===== src/rtl/riscv_intc_pkg.sv =====
// Shared interrupt-controller types: channel trigger modes and the
// external-interrupt register offsets.
package riscv_intc_pkg;

  localparam int NUMINT = 4;

  typedef enum logic [1:0] {
    EXT_RISE  = 2'b00,
    EXT_FALL  = 2'b01,
    EXT_BOTH  = 2'b10,
    EXT_LEVEL = 2'b11
  } extint_mode_t;

  localparam logic [3:0] EXTINT_STAT = 4'h0;
  localparam logic [3:0] EXTINT_IE   = 4'h4;
  localparam logic [3:0] EXTINT_MODE = 4'h8;
  localparam logic [3:0] EXTINT_PEND = 4'hC;

endpackage


===== src/rtl/riscv_extint_ctrl_if.sv =====
// Data-bus slave port of the external-interrupt controller.
interface riscv_extint_ctrl_if #(
  parameter int XLEN = 32
);
  logic            sel;
  logic            enable;
  logic            write;
  logic [XLEN-1:0] addr;
  logic [XLEN-1:0] wdata;
  logic [XLEN-1:0] rdata;

  modport master (output sel, enable, write, addr, wdata, input rdata);
  modport slave  (input sel, enable, write, addr, wdata, output rdata);
endinterface


===== src/rtl/riscv_extint_chan.sv =====
// One interrupt channel: synchronizer, optional debouncer, edge/level detector.
// Debouncer present only when RISCV_EXTINT_DBNC_EN is defined.
module riscv_extint_chan
  import riscv_intc_pkg::*;
#(
  parameter int SYNC_STAGES = 3,
  parameter int DBNC_CYCLES = 16
) (
  input  logic         clk,
  input  logic         rstn,
  input  logic         i_raw,
  input  extint_mode_t i_mode,
  output logic         o_lvl,
  output logic         o_evt
);

  logic [SYNC_STAGES-1:0] r_sync;
  logic                   w_s;
  logic                   r_dprev;

  always_ff @(posedge clk) begin
    if (!rstn) r_sync <= '0;
    else       r_sync <= {r_sync[SYNC_STAGES-2:0], i_raw};
  end

  assign w_s = r_sync[SYNC_STAGES-1];

`ifdef RISCV_EXTINT_DBNC_EN
  localparam int CW = $clog2(DBNC_CYCLES + 1);

  logic [CW-1:0] r_cnt;
  logic          r_d;

  // d takes s on the DBNC_CYCLES-th consecutive cycle that they differ
  always_ff @(posedge clk) begin
    if (!rstn) begin
      r_cnt <= '0;
      r_d   <= 1'b0;
    end else if (w_s == r_d) begin
      r_cnt <= '0;
    end else if (r_cnt == CW'(DBNC_CYCLES - 1)) begin
      r_d   <= w_s;
      r_cnt <= '0;
    end else begin
      r_cnt <= r_cnt + 1'b1;
    end
  end

  assign o_lvl = r_d;
`else
  logic w_unused_dbnc;
  assign w_unused_dbnc = (DBNC_CYCLES != 0);
  assign o_lvl         = w_s;
`endif

  always_ff @(posedge clk) begin
    if (!rstn) r_dprev <= 1'b0;
    else       r_dprev <= o_lvl;
  end

  always_comb begin
    o_evt = 1'b0;
    case (i_mode)
      EXT_RISE:  o_evt = o_lvl & ~r_dprev;
      EXT_FALL:  o_evt = ~o_lvl & r_dprev;
      EXT_BOTH:  o_evt = o_lvl ^ r_dprev;
      EXT_LEVEL: o_evt = o_lvl;
      default:   o_evt = 1'b0;
    endcase
  end

endmodule


===== src/rtl/riscv_extint_ctrl.sv =====
// External-interrupt controller: NCH conditioned channels, IE/MODE/PEND bus slave.
// RISCV_EXTINT_DBNC_EN enables the per-channel debouncer.
module riscv_extint_ctrl
  import riscv_intc_pkg::*;
#(
  parameter int XLEN        = 32,
  parameter int NCH         = 4,
  parameter int SYNC_STAGES = 3,
  parameter int DBNC_CYCLES = 16
) (
  input  logic                clk,
  input  logic                rstn,
  riscv_extint_ctrl_if.slave  bus,
  input  logic [NCH-1:0]      irq_i,
  output logic [NCH-1:0]      irq_o
);

  logic [NCH-1:0]   w_lvl;
  logic [NCH-1:0]   w_evt;
  logic [NCH-1:0]   r_ie;
  logic [NCH-1:0]   r_pend;
  logic [2*NCH-1:0] r_mode;
  logic [XLEN-1:0]  r_rdata;
  logic [XLEN-1:0]  w_rval;
  logic [NCH-1:0]   w_clr;
  logic [3:0]       w_off;
  logic             w_wr;
  logic             w_rd;
  logic             w_unused;

  for (genvar n = 0; n < NCH; n++) begin : g_chan
    riscv_extint_chan #(
      .SYNC_STAGES (SYNC_STAGES),
      .DBNC_CYCLES (DBNC_CYCLES)
    ) u_chan (
      .clk    (clk),
      .rstn   (rstn),
      .i_raw  (irq_i[n]),
      .i_mode (extint_mode_t'(r_mode[2*n +: 2])),
      .o_lvl  (w_lvl[n]),
      .o_evt  (w_evt[n])
    );
  end

  assign w_off    = {bus.addr[3:2], 2'b00};
  assign w_wr     = bus.sel & bus.enable & bus.write;
  assign w_rd     = bus.sel & bus.enable & ~bus.write;
  assign w_clr    = (w_wr && w_off == EXTINT_PEND) ? bus.wdata[NCH-1:0] : '0;
  assign w_unused = ^{bus.addr[XLEN-1:4], bus.addr[1:0], bus.wdata};

  always_comb begin
    w_rval = '0;
    case (w_off)
      EXTINT_STAT: w_rval[NCH-1:0]   = w_lvl;
      EXTINT_IE:   w_rval[NCH-1:0]   = r_ie;
      EXTINT_MODE: w_rval[2*NCH-1:0] = r_mode;
      EXTINT_PEND: w_rval[NCH-1:0]   = r_pend;
      default:     w_rval            = '0;
    endcase
  end

  // Event set wins over W1C, so level mode cannot clear while d is high
  always_ff @(posedge clk) begin
    if (!rstn) begin
      r_ie    <= '0;
      r_mode  <= '0;
      r_pend  <= '0;
      r_rdata <= '0;
    end else begin
      r_pend <= w_evt | (r_pend & ~w_clr);
      if (w_wr && w_off == EXTINT_IE)   r_ie   <= bus.wdata[NCH-1:0];
      if (w_wr && w_off == EXTINT_MODE) r_mode <= bus.wdata[2*NCH-1:0];
      if (w_rd)                         r_rdata <= w_rval;
    end
  end

  assign bus.rdata = r_rdata;
  assign irq_o     = r_pend & r_ie;

endmodule


===== src/flat_wrapper.sv =====
// flat-port wrapper written by rule: the top's interface ports become plain ports
module riscv_extint_ctrl_flat import riscv_intc_pkg::*;
#(
  parameter int XLEN        = 32,
  parameter int NCH         = 4,
  parameter int SYNC_STAGES = 3,
  parameter int DBNC_CYCLES = 16
)
  (clk, rstn, irq_i, irq_o, bus_sel, bus_enable, bus_write, bus_addr, bus_wdata, bus_rdata);
  riscv_extint_ctrl_if #(.XLEN(XLEN)) bus_i ();
  input  logic clk;
  input  logic rstn;
  input  logic [NCH-1:0] irq_i;
  output logic [NCH-1:0] irq_o;
  input wire logic [$bits(bus_i.sel)-1:0] bus_sel;
  input wire logic [$bits(bus_i.enable)-1:0] bus_enable;
  input wire logic [$bits(bus_i.write)-1:0] bus_write;
  input wire logic [$bits(bus_i.addr)-1:0] bus_addr;
  input wire logic [$bits(bus_i.wdata)-1:0] bus_wdata;
  output wire logic [$bits(bus_i.rdata)-1:0] bus_rdata;
  assign bus_i.sel = bus_sel;
  assign bus_i.enable = bus_enable;
  assign bus_i.write = bus_write;
  assign bus_i.addr = bus_addr;
  assign bus_i.wdata = bus_wdata;
  assign bus_rdata = bus_i.rdata;
  riscv_extint_ctrl #(.XLEN(XLEN), .NCH(NCH), .SYNC_STAGES(SYNC_STAGES), .DBNC_CYCLES(DBNC_CYCLES)) u_core (.clk(clk), .rstn(rstn), .bus(bus_i), .irq_i(irq_i), .irq_o(irq_o));
endmodule

===== config.mk =====
export PLATFORM = ihp-sg13g2
export DESIGN_NAME = riscv_extint_ctrl_flat
export DESIGN_NICKNAME = d
export VERILOG_FILES = /design/src/rtl/riscv_intc_pkg.sv /design/src/rtl/riscv_extint_ctrl_if.sv /design/src/rtl/riscv_extint_chan.sv /design/src/rtl/riscv_extint_ctrl.sv /design/src/flat_wrapper.sv
export SDC_FILE = /design/constraint.sdc
export NUM_CORES = 1
export LEC_CHECK = 0
export ABC_AREA = 1
export BUFFER_PORTS_ARGS = -buffer_cell sg13g2_buf_2
export CORE_ASPECT_RATIO = 0.8
export CORE_UTILIZATION = 25
export CTS_CLUSTER_SIZE = 5
export DETAILED_ROUTE_END_ITERATION = 10
export HOLD_SLACK_MARGIN = 0.12
export PLACE_DENSITY = 0.49
export SLEW_MARGIN = 0
export SYNTH_ARGS = -nofsm -noshare
export SYNTH_HDL_FRONTEND = slang
export SYNTH_SLANG_ARGS = --single-unit

===== constraint.sdc =====
create_clock -name clk -period 1.9 [get_ports clk]
set_clock_uncertainty 0.2 [all_clocks]
set_input_delay 0.095 -clock clk [delete_from_list [all_inputs] [get_ports clk]]
set_output_delay 0.095 -clock clk [all_outputs]
set_load 0.02 [all_outputs]

After elaboration in Yosys (flattened, before gate mapping). Cells that the tools add are included. Widths: inputs -> output; s select.

Register bits after elaboration: 40. Logic and storage cells: 70. Bits of input ports: 73. Output and inout bits: 36.

Bitwise gates (word level): 28. Reduce and logical (&&, ||, !) cells: 8. Equal/unequal tests: 15. Multiplexer cells: 7.

Operator list (number): $eq 2x2->1 const B (10); $pmux 1 s4 (4); $pmux 4 s4 (1); $and 1x1->1 (11); $eq 2x1->1 const B (5); $not 1->1 (9); $and 4x4->4 (2); $logic_not 2->1 (4); $mux 4 (2); $logic_not 4->1 (1); $not 4->4 (1); $or 4x4->4 (1); $xor 1x1->1 (4); $logic_and 1x1->1 (3).

Longest topological paths before layout. Gate-level depths: netlist of run 1.

Depth after elaboration: 7. Depth in mapped cells: 8. Mapped depth without buffers: 8.

By module. A second synthesis of run 1 with hierarchy kept.

Cells, all modules: 277. Area, all modules: 3864.7 um^2.

By module, submodules not included: riscv_extint_ctrl (area each 2376.9 um^2, times used 1, sequential area each 1175.7 um^2, cells an instance 177); riscv_extint_chan (area each 372.0 um^2, times used 4, sequential area each 196.0 um^2, cells an instance 25).

Worst setup path after synthesis of run 1. Ideal clock, no wire load.

Path kind: input to register. Start point: input port bus_addr[3]. End point: register u_core.r_mode[6]. Path slack: 0.931 ns. Cell stages on the path: 7. Arrival time: 0.648 ns. Data required time: 1.578 ns. Setup time: 0.122 ns. Buffers on the path: 1. Cell sequence: inv_4 nor2_2 inv_2 nor2_2 buf_8 o21ai_1 a21oi_2.

Cells in the longest elaborated chain, start to end: 2.

Ends and longest elaborated chain: from (decl) (RTL line flat_wrapper.sv:18) `input wire logic [$bits(bus_i.addr)-1:0] bus_addr;`; $eq 2x2->1 (RTL line riscv_extint_ctrl.sv:72) `if (w_wr && w_off == EXTINT_MODE) r_mode <= bus.wdata[2*NCH-1:0];`; $logic_and 1x1->1 (RTL line riscv_extint_ctrl.sv:72); to (signal assigned) (RTL line riscv_extint_ctrl.sv:72); to (decl) (RTL line riscv_extint_ctrl.sv:22) `logic [2*NCH-1:0] r_mode;`.

No other way between the ends. A chain may end at the register's enable or synchronous reset.

Worst setup path after layout of run 1.
Start point: input port bus_addr[3]. End point: register u_core.r_rdata[6], in the netlist u_core.bus.rdata[6].

Cells in the longest elaborated chain, start to end: 2.

Ends and longest elaborated chain: $eq 2x2->1 (RTL line riscv_extint_ctrl.sv:53) `case (w_off)`; $mux 4 (RTL line riscv_extint_ctrl.sv:53); to (signal assigned) (RTL line riscv_extint_ctrl.sv:73) `if (w_rd) r_rdata <= w_rval;`; to (decl) (RTL line riscv_extint_ctrl.sv:23) `logic [XLEN-1:0] r_rdata;`.

No other way between the ends.

==> flow_summary.yaml, run 1 <==
yosys:
  synthXorXnorAreaFrac: 0
  synthCells: 266
  yosysWarnings: 1
  yosys.area_share.simple: 0.2242
  synth_cell_type_count: 19
  ys_seq_area_frac: 0.5333
  synth_top_cell_by_area: "dfrbpq_1"
  synth_flop_cell: "dfrbpq_1"
  synthMuxAreaShare: 0
  yosysMostFrequentCell: "nand2_1"
  synthTopCellsByCount: "53 x nand2_1, 49 x inv_1, 40 x dfrbpq_1"
  synth_comb_area_leader: "simple AND/OR/NAND/NOR gates"
  synth_area_per_cell_um2: 13.81
  yosysTopAreaCellShare: 0.5333
  ys_seq_elements: 40
  synth_area_leaders: "dfrbpq_1 53%, nand2_1 10%, inv_1 7.3%, buf_1 5.5%, a21oi_1 4.9%"
  synth_compound_gate_area_share: 0.09679
  syn_area_mm2: 0.003674
sta:
  setup_viol: 0
  slew_violations: 0
  rsz0062_at_grt: "no"
  hold_violations: 0
  setup-tns-final_ns: 0
  fanout_violations: 0
  whs_ns: 0.1239
  max_slew_margin: 0.9130
  fin_crit_ns: 1.809
  fmax_ghz: 0.5529
  worst_pin_slew_ns: 0.2182
  finalCritPeriodShare: 0.9519
finish:
  fin_util: 0.3632
  syn2layout_area_growth_pct: 41.14
  diodes: 0
  nNetsFinal: 474
  fin_cells: 399
  fillers: 960
  drive_gt1_frac: 0.1153
detailed_routing:
  vias: 1728
  viasPerCell: 4.331
  drc: 0
  ant_nets: 0
  routed_wl_um: 6785
  drt-initial-drc-count: 45
  wire_per_inst_um: 17.01
  dr.pass1.iters: 4
status:
  run_status: "finished, final reports clean"
clocking:
  clock-sinks: 40
  cts.path.max_buffers: 2
  htreeDepth: 3
  clk_pin_slew_ns: 0.04
  cts_tree: "built"
  cts_resized: 0
  cts_made_buffers: 9
  clk_latency_ns: 0.23
  clock-root-buffer: "buf_4"
floorplan:
  die_x_um: 170.5
  nWellTaps: 0
  core_mm2: 0.01428
  ios: 109
  start_util: 0.2574
  rows: 28
  fp.dieH_um: 143.4
  dieArea_mm2: 0.02446
critical_path:
  required_ns: 1.81
  path_cells: "buf_2 > dlygate4sd3_1 > inv_4 > nor2_2 > dlygate4sd3_1 > a21oi_1 > nor3_1 > dlygate4sd3_1"
  crit_buf_inv: 5
  start_kind: "input pin"
  cpPeakStageDelay_ns: 0.45
  critPathSlowestCell: "dlygate4sd3_1"
  critPathTopFamily: "buffers and inverters"
  critPathKind: "input pin to flip-flop"
  cp_max_fo: 6
  crit_top_cell: "dlygate4sd3_1"
  crit_path_end_kind: "flip-flop"
  cp_data_arrival_time_ns: 1.72
global_routing:
  grt_max_degree: 9
  grt_first_pass_wirelength_um: 10890
  grt_pass1_vias: 1886
  antenna_found_initial: 0
  grt_usage: 0.04030
  gr-total-overflow: 0
place:
  gp_congestion: 0.4731
  io_buffer_count: 30
  dp_cells: 337
  dp_hpwl_um: 5017
power_and_ir_drop:
  power_density_mw_per_mm2: 325.8
  ir_drop_v: 0.002899
  p_leak_nw: 588.7
  total_power_mw: 1.690
hold_path:
  hp-class: "flip-flop to flip-flop"
flow_run:
  maxCapViolCount: 0
-- path summary, 6_finish.rpt --
kind	from	to	slack, ns	cells past startpoint
worst min-delay path	u_core.bus.rdata[7]$_SDFFE_PN0P_	u_core.bus.rdata[7]$_SDFFE_PN0P_	0.12	2
worst min register to register	u_core.bus.rdata[7]$_SDFFE_PN0P_	u_core.bus.rdata[7]$_SDFFE_PN0P_	0.12	2
worst max-delay path	bus_addr[3]	u_core.bus.rdata[6]$_SDFFE_PN0P_	0.09	8
worst max register to register	u_core.g_chan[1].u_chan.r_sync[2]$_SDFF_PN0_	u_core.bus.rdata[1]$_SDFFE_PN0P_	0.36	6
-- sequential cells by signal, summed over array words and instances (netlist names) --
register                      cells
u_core.g_chan.u_chan.r_sync      12
u_core.bus.rdata                  8
u_core.r_mode                     8
u_core.g_chan.u_chan.r_dprev      4
u_core.r_ie                       4
u_core.r_pend                     4
-- per-layer routing --
metal   up-vias  global-route usage  wire length [µm]
Metal5        -                   0                 0
Metal2      700             0.09101              3670
Metal3        4             0.07198              3098
Metal4        0                   0                16
Metal1     1024                   -                 -
-- cells by family after synthesis --
family,Yosys count
other,2
AND/OR/NAND/NOR,105
buffers and inverters,81
AO/OA/AOI/OAI,38
flip-flops,40
-- worst register-to-register path, delay by kind of cell (launching register included) --
family | cells | stage delay, ns
and+or+nand+nor | 4 | 0.27
buffers and inverters | 2 | 0.76
DFF | 1 | 0.21
-- layout make-up --
cell class	count	area, µm²	area share
inverter	51	284.9	0.05493
timing repair buffer	92	1167	0.2250
multi-input combinational	143	1179	0.2274
clock buffer	9	130.6	0.02519
tie	64	464.5	0.08957
sequential	40	1960	0.3779
-- cells in the final DEF (no fill, tap or decap), types with 3 or more instances in the layout --
cell and instances:
nand2_1 53, inv_1 49, dlygate4sd3_1 49, dfrbpq_1 40, tiehi 40, buf_2 30
tielo 24, nor2_1 23, a21oi_1 20, o21ai_1 16, buf_1 13, nor3_1 11
nand3_1 9, buf_4 9, nor2b_1 5, nor2_2 3
-- stage by stage --
| step | worst slack, ns | area [µm²] |
|---|---|---|
| floorplan | 0.9307 | 4124 |
| global placement | 0.5568 | 4226 |
| detailed placement | 0.5434 | 4226 |
| CTS | 0.06189 | 5157 |
| global route | 0.03891 | 5186 |
| finish | 0.09146 | 5186 |
-- repair_timing --
item                                    4_1_cts  5_1_grt
endpoints found under the setup margin        0        1
setup buffers                                 0        4
hold endpoints to repair                     40        0
hold buffers                                 49        0
-- power breakdown --
group / switching [mW] / internal (mW)
registers: 0.00873 / 1.17
logic: 0.0808 / 0.0753
clock network: 0.182 / 0.173
No activity file was read; power rests on OpenSTA's default activity.
==> run 2: changes to the inputs <==
--- a/config.mk
+++ b/config.mk
@@ -12,8 +12,9 @@
 export CTS_CLUSTER_SIZE = 5
 export DETAILED_ROUTE_END_ITERATION = 10
 export HOLD_SLACK_MARGIN = 0.12
-export PLACE_DENSITY = 0.49
+export PLACE_DENSITY = 0.48
 export SLEW_MARGIN = 0
 export SYNTH_ARGS = -nofsm -noshare
 export SYNTH_HDL_FRONTEND = slang
+export SYNTH_HIERARCHICAL = 1
 export SYNTH_SLANG_ARGS = --single-unit
==> run 2 against run 1 <==
Compared with the run above:
- sequential share of layout area fell by 0.59 points
- largest power group unchanged
- register-to-register slack better by 0.45 ns
- cell area is 1.6% higher
- area after synthesis increased by 5.2%
- fmax is 4.8% higher
- clock power is 57% higher
- routed wire length grew 3.9%
- count of clock-buffer cells in the layout stayed put
- largest cell class unchanged
- critical path depth stayed put
- sequential power is essentially flat
- final cell count shrank 1.3%
==> flow_summary.yaml, run 2 <==
yosys:
  synth_cell_type_count: 20
  synth_compound_gate_area_share: 0.04695
  synth_area_per_cell_um2: 13.95
  yosysMostFrequentCell: "nand2_1"
  ys_seq_elements: 40
  synthMuxAreaShare: 0
  synth_area_leaders: "dfrbpq_1 51%, nand2_1 8.8%, nor2_1 6.6%, nand2_2 6.5%, buf_1 4.9%"
  yosys.area_share.simple: 0.3028
  yosysWarnings: 8
  synthXorXnorAreaFrac: 0
  yosysTopAreaCellShare: 0.5070
  syn_area_mm2: 0.003865
  synth_comb_area_leader: "simple AND/OR/NAND/NOR gates"
  synthCells: 277
  synth_top_cell_by_area: "dfrbpq_1"
  synth_flop_cell: "dfrbpq_1"
  synthTopCellsByCount: "47 x nand2_1, 40 x dfrbpq_1, 35 x nor2_1"
  ys_seq_area_frac: 0.5070
detailed_routing:
  drt-initial-drc-count: 38
  wl_metal3_um: 3291
  ant_nets: 0
  route.metal4.wl_um: 4
  dr.pass1.iters: 4
  wire_per_inst_um: 17.89
  drc: 0
  wl_metal2_um: 3746
  viasPerCell: 4.297
  vias: 1693
  routed_wl_um: 7047
global_routing:
  grt_first_pass_wirelength_um: 11480
  antenna_found_initial: 0
  grt_pass1_vias: 1916
  gr-total-overflow: 0
  grt_max_degree: 9
  grt_usage: 0.04058
critical_path:
  critPathKind: "input pin to flip-flop"
  start_kind: "input pin"
  worstRegToRegCells: 3
  path_depth: 8
  crit_top_cell: "dlygate4sd3_1"
  cp_max_fo: 4
  r2r_slack_ns: 0.81
  critPathTopFamily: "buffers and inverters"
  critPathSlowestCell: "dlygate4sd3_1"
  critPathCapture: "u_core/bus.rdata[4]$_SDFFE_PN0P_"
  required_ns: 1.75
  crit_path_end_kind: "flip-flop"
  r2r_end: "u_core/bus.rdata[4]$_SDFFE_PN0P_"
  path_cells: "dlygate4sd3_1 > buf_2 > nand2_2 > nor2_2 > dlygate4sd3_1 > nand3_1 > a21oi_1 > dlygate4sd3_1"
  cp_data_arrival_time_ns: 1.58
  crit_start: "bus_enable"
  cpPeakStageDelay_ns: 0.41
  crit_buf_inv: 4
  r2r-start: "u_core/r_mode[4]$_SDFFE_PN0P_"
power_and_ir_drop:
  power.share.combinational: 0.076
  power_density_mw_per_mm2: 356.8
  ir_drop_v: 0.003931
  seqPwrFrac: 0.627
  switchingPower_uw: 298.9
  p_int_mw: 1.580
  total_power_mw: 1.880
  clock_power_share: 0.298
  switching_share: 0.1590
  p_leak_nw: 644.2
sta:
  fin_crit_ns: 1.726
  worst_pin_slew_ns: 0.2931
  setup_viol: 0
  max_slew_margin: 0.8831
  rsz0062_at_grt: "no"
  fmax_ghz: 0.5793
  setup-tns-final_ns: 0
  slew_violations: 0
  hold_violations: 0
  fanout_violations: 0
  finalCritPeriodShare: 0.9085
  layout_setup_ws_ns: 0.1739
  whs_ns: 0.1248
floorplan:
  die_x_um: 174.0
  ios: 109
  dieArea_mm2: 0.02544
  rows: 29
  fp.dieH_um: 146.2
  start_util: 0.2541
  core_mm2: 0.01521
  nWellTaps: 0
hold_path:
  hp-start: "u_core/r_pend[2]$_SDFF_PN0_"
  min_path_cells: 2
  hp-class: "flip-flop to flip-flop"
clocking:
  htreeDepth: 3
  clock-root-buffer: "buf_8"
  clk_latency_ns: 0.17
  clk_pin_slew_ns: 0.03
  cts_setup_buffers: 0
  cts_made_buffers: 9
  cts.path.max_buffers: 2
  cts_tree: "built"
  clock-sinks: 40
place:
  dp_cells: 346
  dp_hpwl_um: 5425
  io_buffer_count: 30
  place_ws_ns: 0.6767
  gp_congestion: 0.4898
finish:
  final_common_cell: "nand2_1"
  nNetsFinal: 469
  fin_cells: 394
  diodes: 0
  syn2layout_area_growth_pct: 36.29
  final_cell_mix: "47 x nand2_1, 40 x dfrbpq_1, 40 x tiehi"
  largest_register_ffs: 12
  drive_gt1_frac: 0.2132
  regMostFlops: "u_core/g_chan.u_chan/r_sync"
status:
  run_status: "finished, final reports clean"
flow_run:
  maxCapViolCount: 0
run 2: worst min-delay path: cells and delay by family, from the launching register on:
kind,cells,cell delay [ns]
DFF,1,0.19
and+or+nand+nor,1,0.05
AOI/OAI and AO/OA,1,0.05
run 2: area by class of cell:
class	instances	area, µm²
Clock buffer	9	212.3
Fill cell	1025	9939
Inverter	46	312.1
Multi-Input combinational cell	158	1352
Sequential cell	40	1960
Tie cell	64	464.5
Timing Repair Buffer	77	967.1
run 2: logic make-up after synthesis:
kind of cell	Yosys count
AO/OA/AOI/OAI	20
buffers and inverters	73
flip-flops	40
other	6
AND/OR/NAND/NOR	138
run 2: worst min-delay path by stage:
stage                     slack (ns)                                            to
final                           0.12                   u_core/r_pend[2]$_SDFF_PN0_
after global placement          0.04  u_core/g_chan[0].u_chan/r_sync[0]$_SDFF_PN0_
after global routing            0.15                   u_core/r_ie[1]$_SDFFE_PN0P_
after detailed placement        0.04  u_core/g_chan[3].u_chan/r_sync[0]$_SDFF_PN0_
after CTS                       0.13                   u_core/r_pend[2]$_SDFF_PN0_
after floorplan                -0.03  u_core/g_chan[0].u_chan/r_sync[0]$_SDFF_PN0_
run 2: timing repair:
item / in CTS / in global routing
resized for setup: 0 / 0
hold endpoints to repair: 37 / 0
hold buffers: 39 / 0
run 2: through the flow:
| step | util | instance area (µm²) |
|---|---|---|
| after floorplan | - | 4286 |
| after global placement | 0.2905 | 4418 |
| after detailed placement | 0.2905 | 4418 |
| after CTS | 0.3464 | 5267 |
| after global routing | 0.3464 | 5267 |
| final | 0.3464 | 5267 |
run 2: power groups by stage:
stage,combinational [mW],sequential [mW],clock [mW]
3_5_place_dp,0.101,1.19,0
4_1_cts,0.141,1.18,0.582
5_1_grt,0.159,1.18,0.620
3_3_place_gp,0.101,1.19,0
2_1_floorplan,0.0749,1.19,0
6_report,0.142,1.18,0.559
run 2: metal layers:
layer / vias up / share of wire / GRT usage
Metal5: - / 0.00057 / 0
Metal4: 2 / 0.00057 / 0
Metal3: 4 / 0.47 / 0.07074
Metal2: 667 / 0.53 / 0.09402
Metal1: 1020 / - / -
==> run 3: changes to the inputs <==
--- a/config.mk
+++ b/config.mk
@@ -8,11 +8,11 @@
 export ABC_AREA = 1
 export BUFFER_PORTS_ARGS = -buffer_cell sg13g2_buf_2
 export CORE_ASPECT_RATIO = 0.8
-export CORE_UTILIZATION = 25
+export CORE_UTILIZATION = 30
 export CTS_CLUSTER_SIZE = 5
 export DETAILED_ROUTE_END_ITERATION = 10
 export HOLD_SLACK_MARGIN = 0.12
-export PLACE_DENSITY = 0.48
+export PLACE_DENSITY = 0.55
 export SLEW_MARGIN = 0
 export SYNTH_ARGS = -nofsm -noshare
 export SYNTH_HDL_FRONTEND = slang
==> constraint.sdc (replaced) <==
create_clock -name clk -period 2.2 [get_ports clk]
set_clock_uncertainty 0.2 [all_clocks]
set_input_delay 0.11 -clock clk [delete_from_list [all_inputs] [get_ports clk]]
set_output_delay 0.11 -clock clk [all_outputs]
set_load 0.02 [all_outputs]
==> run 3 against run 2 <==
Compared with the run above:
- worst setup slack improved by 0.091 ns
- register-to-register slack worse by 0.07 ns
- total power shrank 23%
- via count increased by 1.2%
- count of clock-buffer cells in the layout unchanged
- critical path depth stayed put
- critical path type unchanged
- highest routed layer is now Metal4
==> flow_summary.yaml, run 3 (synthesis results as in run 2) <==
detailed_routing:
  routed_wl_um: 7316
  topRoutingLayerUsed: "Metal4"
  wl_metal3_um: 3281
  vias: 1714
  ant_nets: 0
  viasPerCell: 4.328
  route.metal4.wl_um: 52
  wire_per_inst_um: 18.47
  drt-initial-drc-count: 35
  wl_metal2_um: 3983
  drc: 0
  dr.pass1.iters: 4
power_and_ir_drop:
  p_leak_nw: 472.1
  ir_drop_v: 0.003059
  power_density_mw_per_mm2: 278.2
clocking:
  clock-sinks: 40
  cts_tree: "built"
  cts.path.max_buffers: 2
  clk_latency_ns: 0.23
  clk_pin_slew_ns: 0.04
  cts_resized: 0
  cts_setup_buffers: 0
  clock-root-buffer: "buf_4"
  htreeDepth: 3
  cts_made_buffers: 9
sta:
  rsz0062_at_grt: "no"
  max_slew_margin: 0.8465
  whs_ns: 0.1117
  setup_viol: 0
  hold_violations: 0
  setup-tns-final_ns: 0
  fmax_ghz: 0.5169
  finalCritPeriodShare: 0.8794
  worst_pin_slew_ns: 0.3848
  layout_setup_ws_ns: 0.2654
  fin_crit_ns: 1.935
  slew_violations: 0
  fanout_violations: 0
place:
  dp_cells: 346
  place_ws_ns: 0.9347
  gp_congestion: 0.5009
  dp_hpwl_um: 5531
  io_buffer_count: 30
critical_path:
  r2r_slack_ns: 0.74
  critPathKind: "input pin to flip-flop"
  crit_path_end_kind: "flip-flop"
  cp_data_arrival_time_ns: 1.85
  start_kind: "input pin"
  cp_max_fo: 4
  required_ns: 2.12
global_routing:
  grt_max_degree: 9
  grt_pass1_vias: 1830
  grt_first_pass_wirelength_um: 11220
  antenna_found_initial: 0
  gr-total-overflow: 0
  grt_usage: 0.04609
finish:
  final_common_cell: "nand2_1"
  nNetsFinal: 471
  regMostFlops: "u_core/g_chan.u_chan/r_sync"
  largest_register_ffs: 12
  syn2layout_area_growth_pct: 35.02
  final_cell_mix: "47 x nand2_1, 41 x dlygate4sd3_1, 40 x dfrbpq_1, 40 x tiehi, 35 x nor2_1"
  fin_cells: 396
  drive_gt1_frac: 0.2121
  diodes: 0
floorplan:
  rows: 26
  dieArea_mm2: 0.02210
  nWellTaps: 0
  core_mm2: 0.01241
  die_x_um: 161.9
  fp.dieH_um: 136.5
  start_util: 0.3115
  ios: 109
hold_path:
  hp-class: "flip-flop to flip-flop"
status:
  run_status: "finished, final reports clean"
flow_run:
  maxCapViolCount: 0
==> run 3: cell count changes in the layout (fill, tap and decap cells not counted), sizes merged <==
| cell | change |
|---|---|
| dlygate4sd3 | +2 |
==> run 3: worst max-delay path: stages <==
cell and delay (ns):
dlygate4sd3_1 0.36, buf_2 0.10, nor2_1 0.16, dlygate4sd3_1 0.47
nand2_2 0.09, dlygate4sd3_1 0.43, o21ai_1 0.10, nor2_1 0.04
==> run 3: area by class of cell <==
class	instances	area, µm²
Clock buffer	9	130.6
Fill cell	803	7189
Inverter	46	312.1
Multi-Input combinational cell	158	1352
Sequential cell	40	1960
Tie cell	64	464.5
Timing Repair Buffer	79	999.7
==> run 3: metrics by stage <==
step	utilization	power [mW]	instance area, µm²
after floorplan	-	1.090	4286
after global placement	0.3561	1.113	4418
after detailed placement	0.3561	1.114	4418
after CTS	0.4206	1.464	5218
after global routing	0.4206	1.515	5218
final	0.4206	1.451	5218
==> run 3: path summary, 6_finish.rpt <==
check	to	cells after the start	from
min	u_core/bus.rdata[4]$_SDFFE_PN0P_	2	u_core/bus.rdata[4]$_SDFFE_PN0P_
min reg2reg	u_core/bus.rdata[4]$_SDFFE_PN0P_	2	u_core/bus.rdata[4]$_SDFFE_PN0P_
max	u_core/r_ie[0]$_SDFFE_PN0P_	8	bus_addr[3]
max reg2reg	u_core/bus.rdata[6]$_SDFFE_PN0P_	4	u_core/r_mode[6]$_SDFFE_PN0P_
==> run 3: metal layers <==
metal / vias to the layer above / GRT usage
Metal5: - / 0
Metal4: 0 / 0.001280
Metal3: 10 / 0.07718
Metal2: 688 / 0.1103
Metal1: 1016 / -
==> run 3: power breakdown <==
part | internal (mW) | switching (mW)
Combinational | 0.0572 | 0.0692
Sequential | 1.01 | 0.00816
Clock | 0.150 | 0.161
==> run 3: repair_timing <==
action,in CTS,in global routing
endpoints found under the hold margin,37,0
hold buffers,41,0
endpoints found under the setup margin,0,0
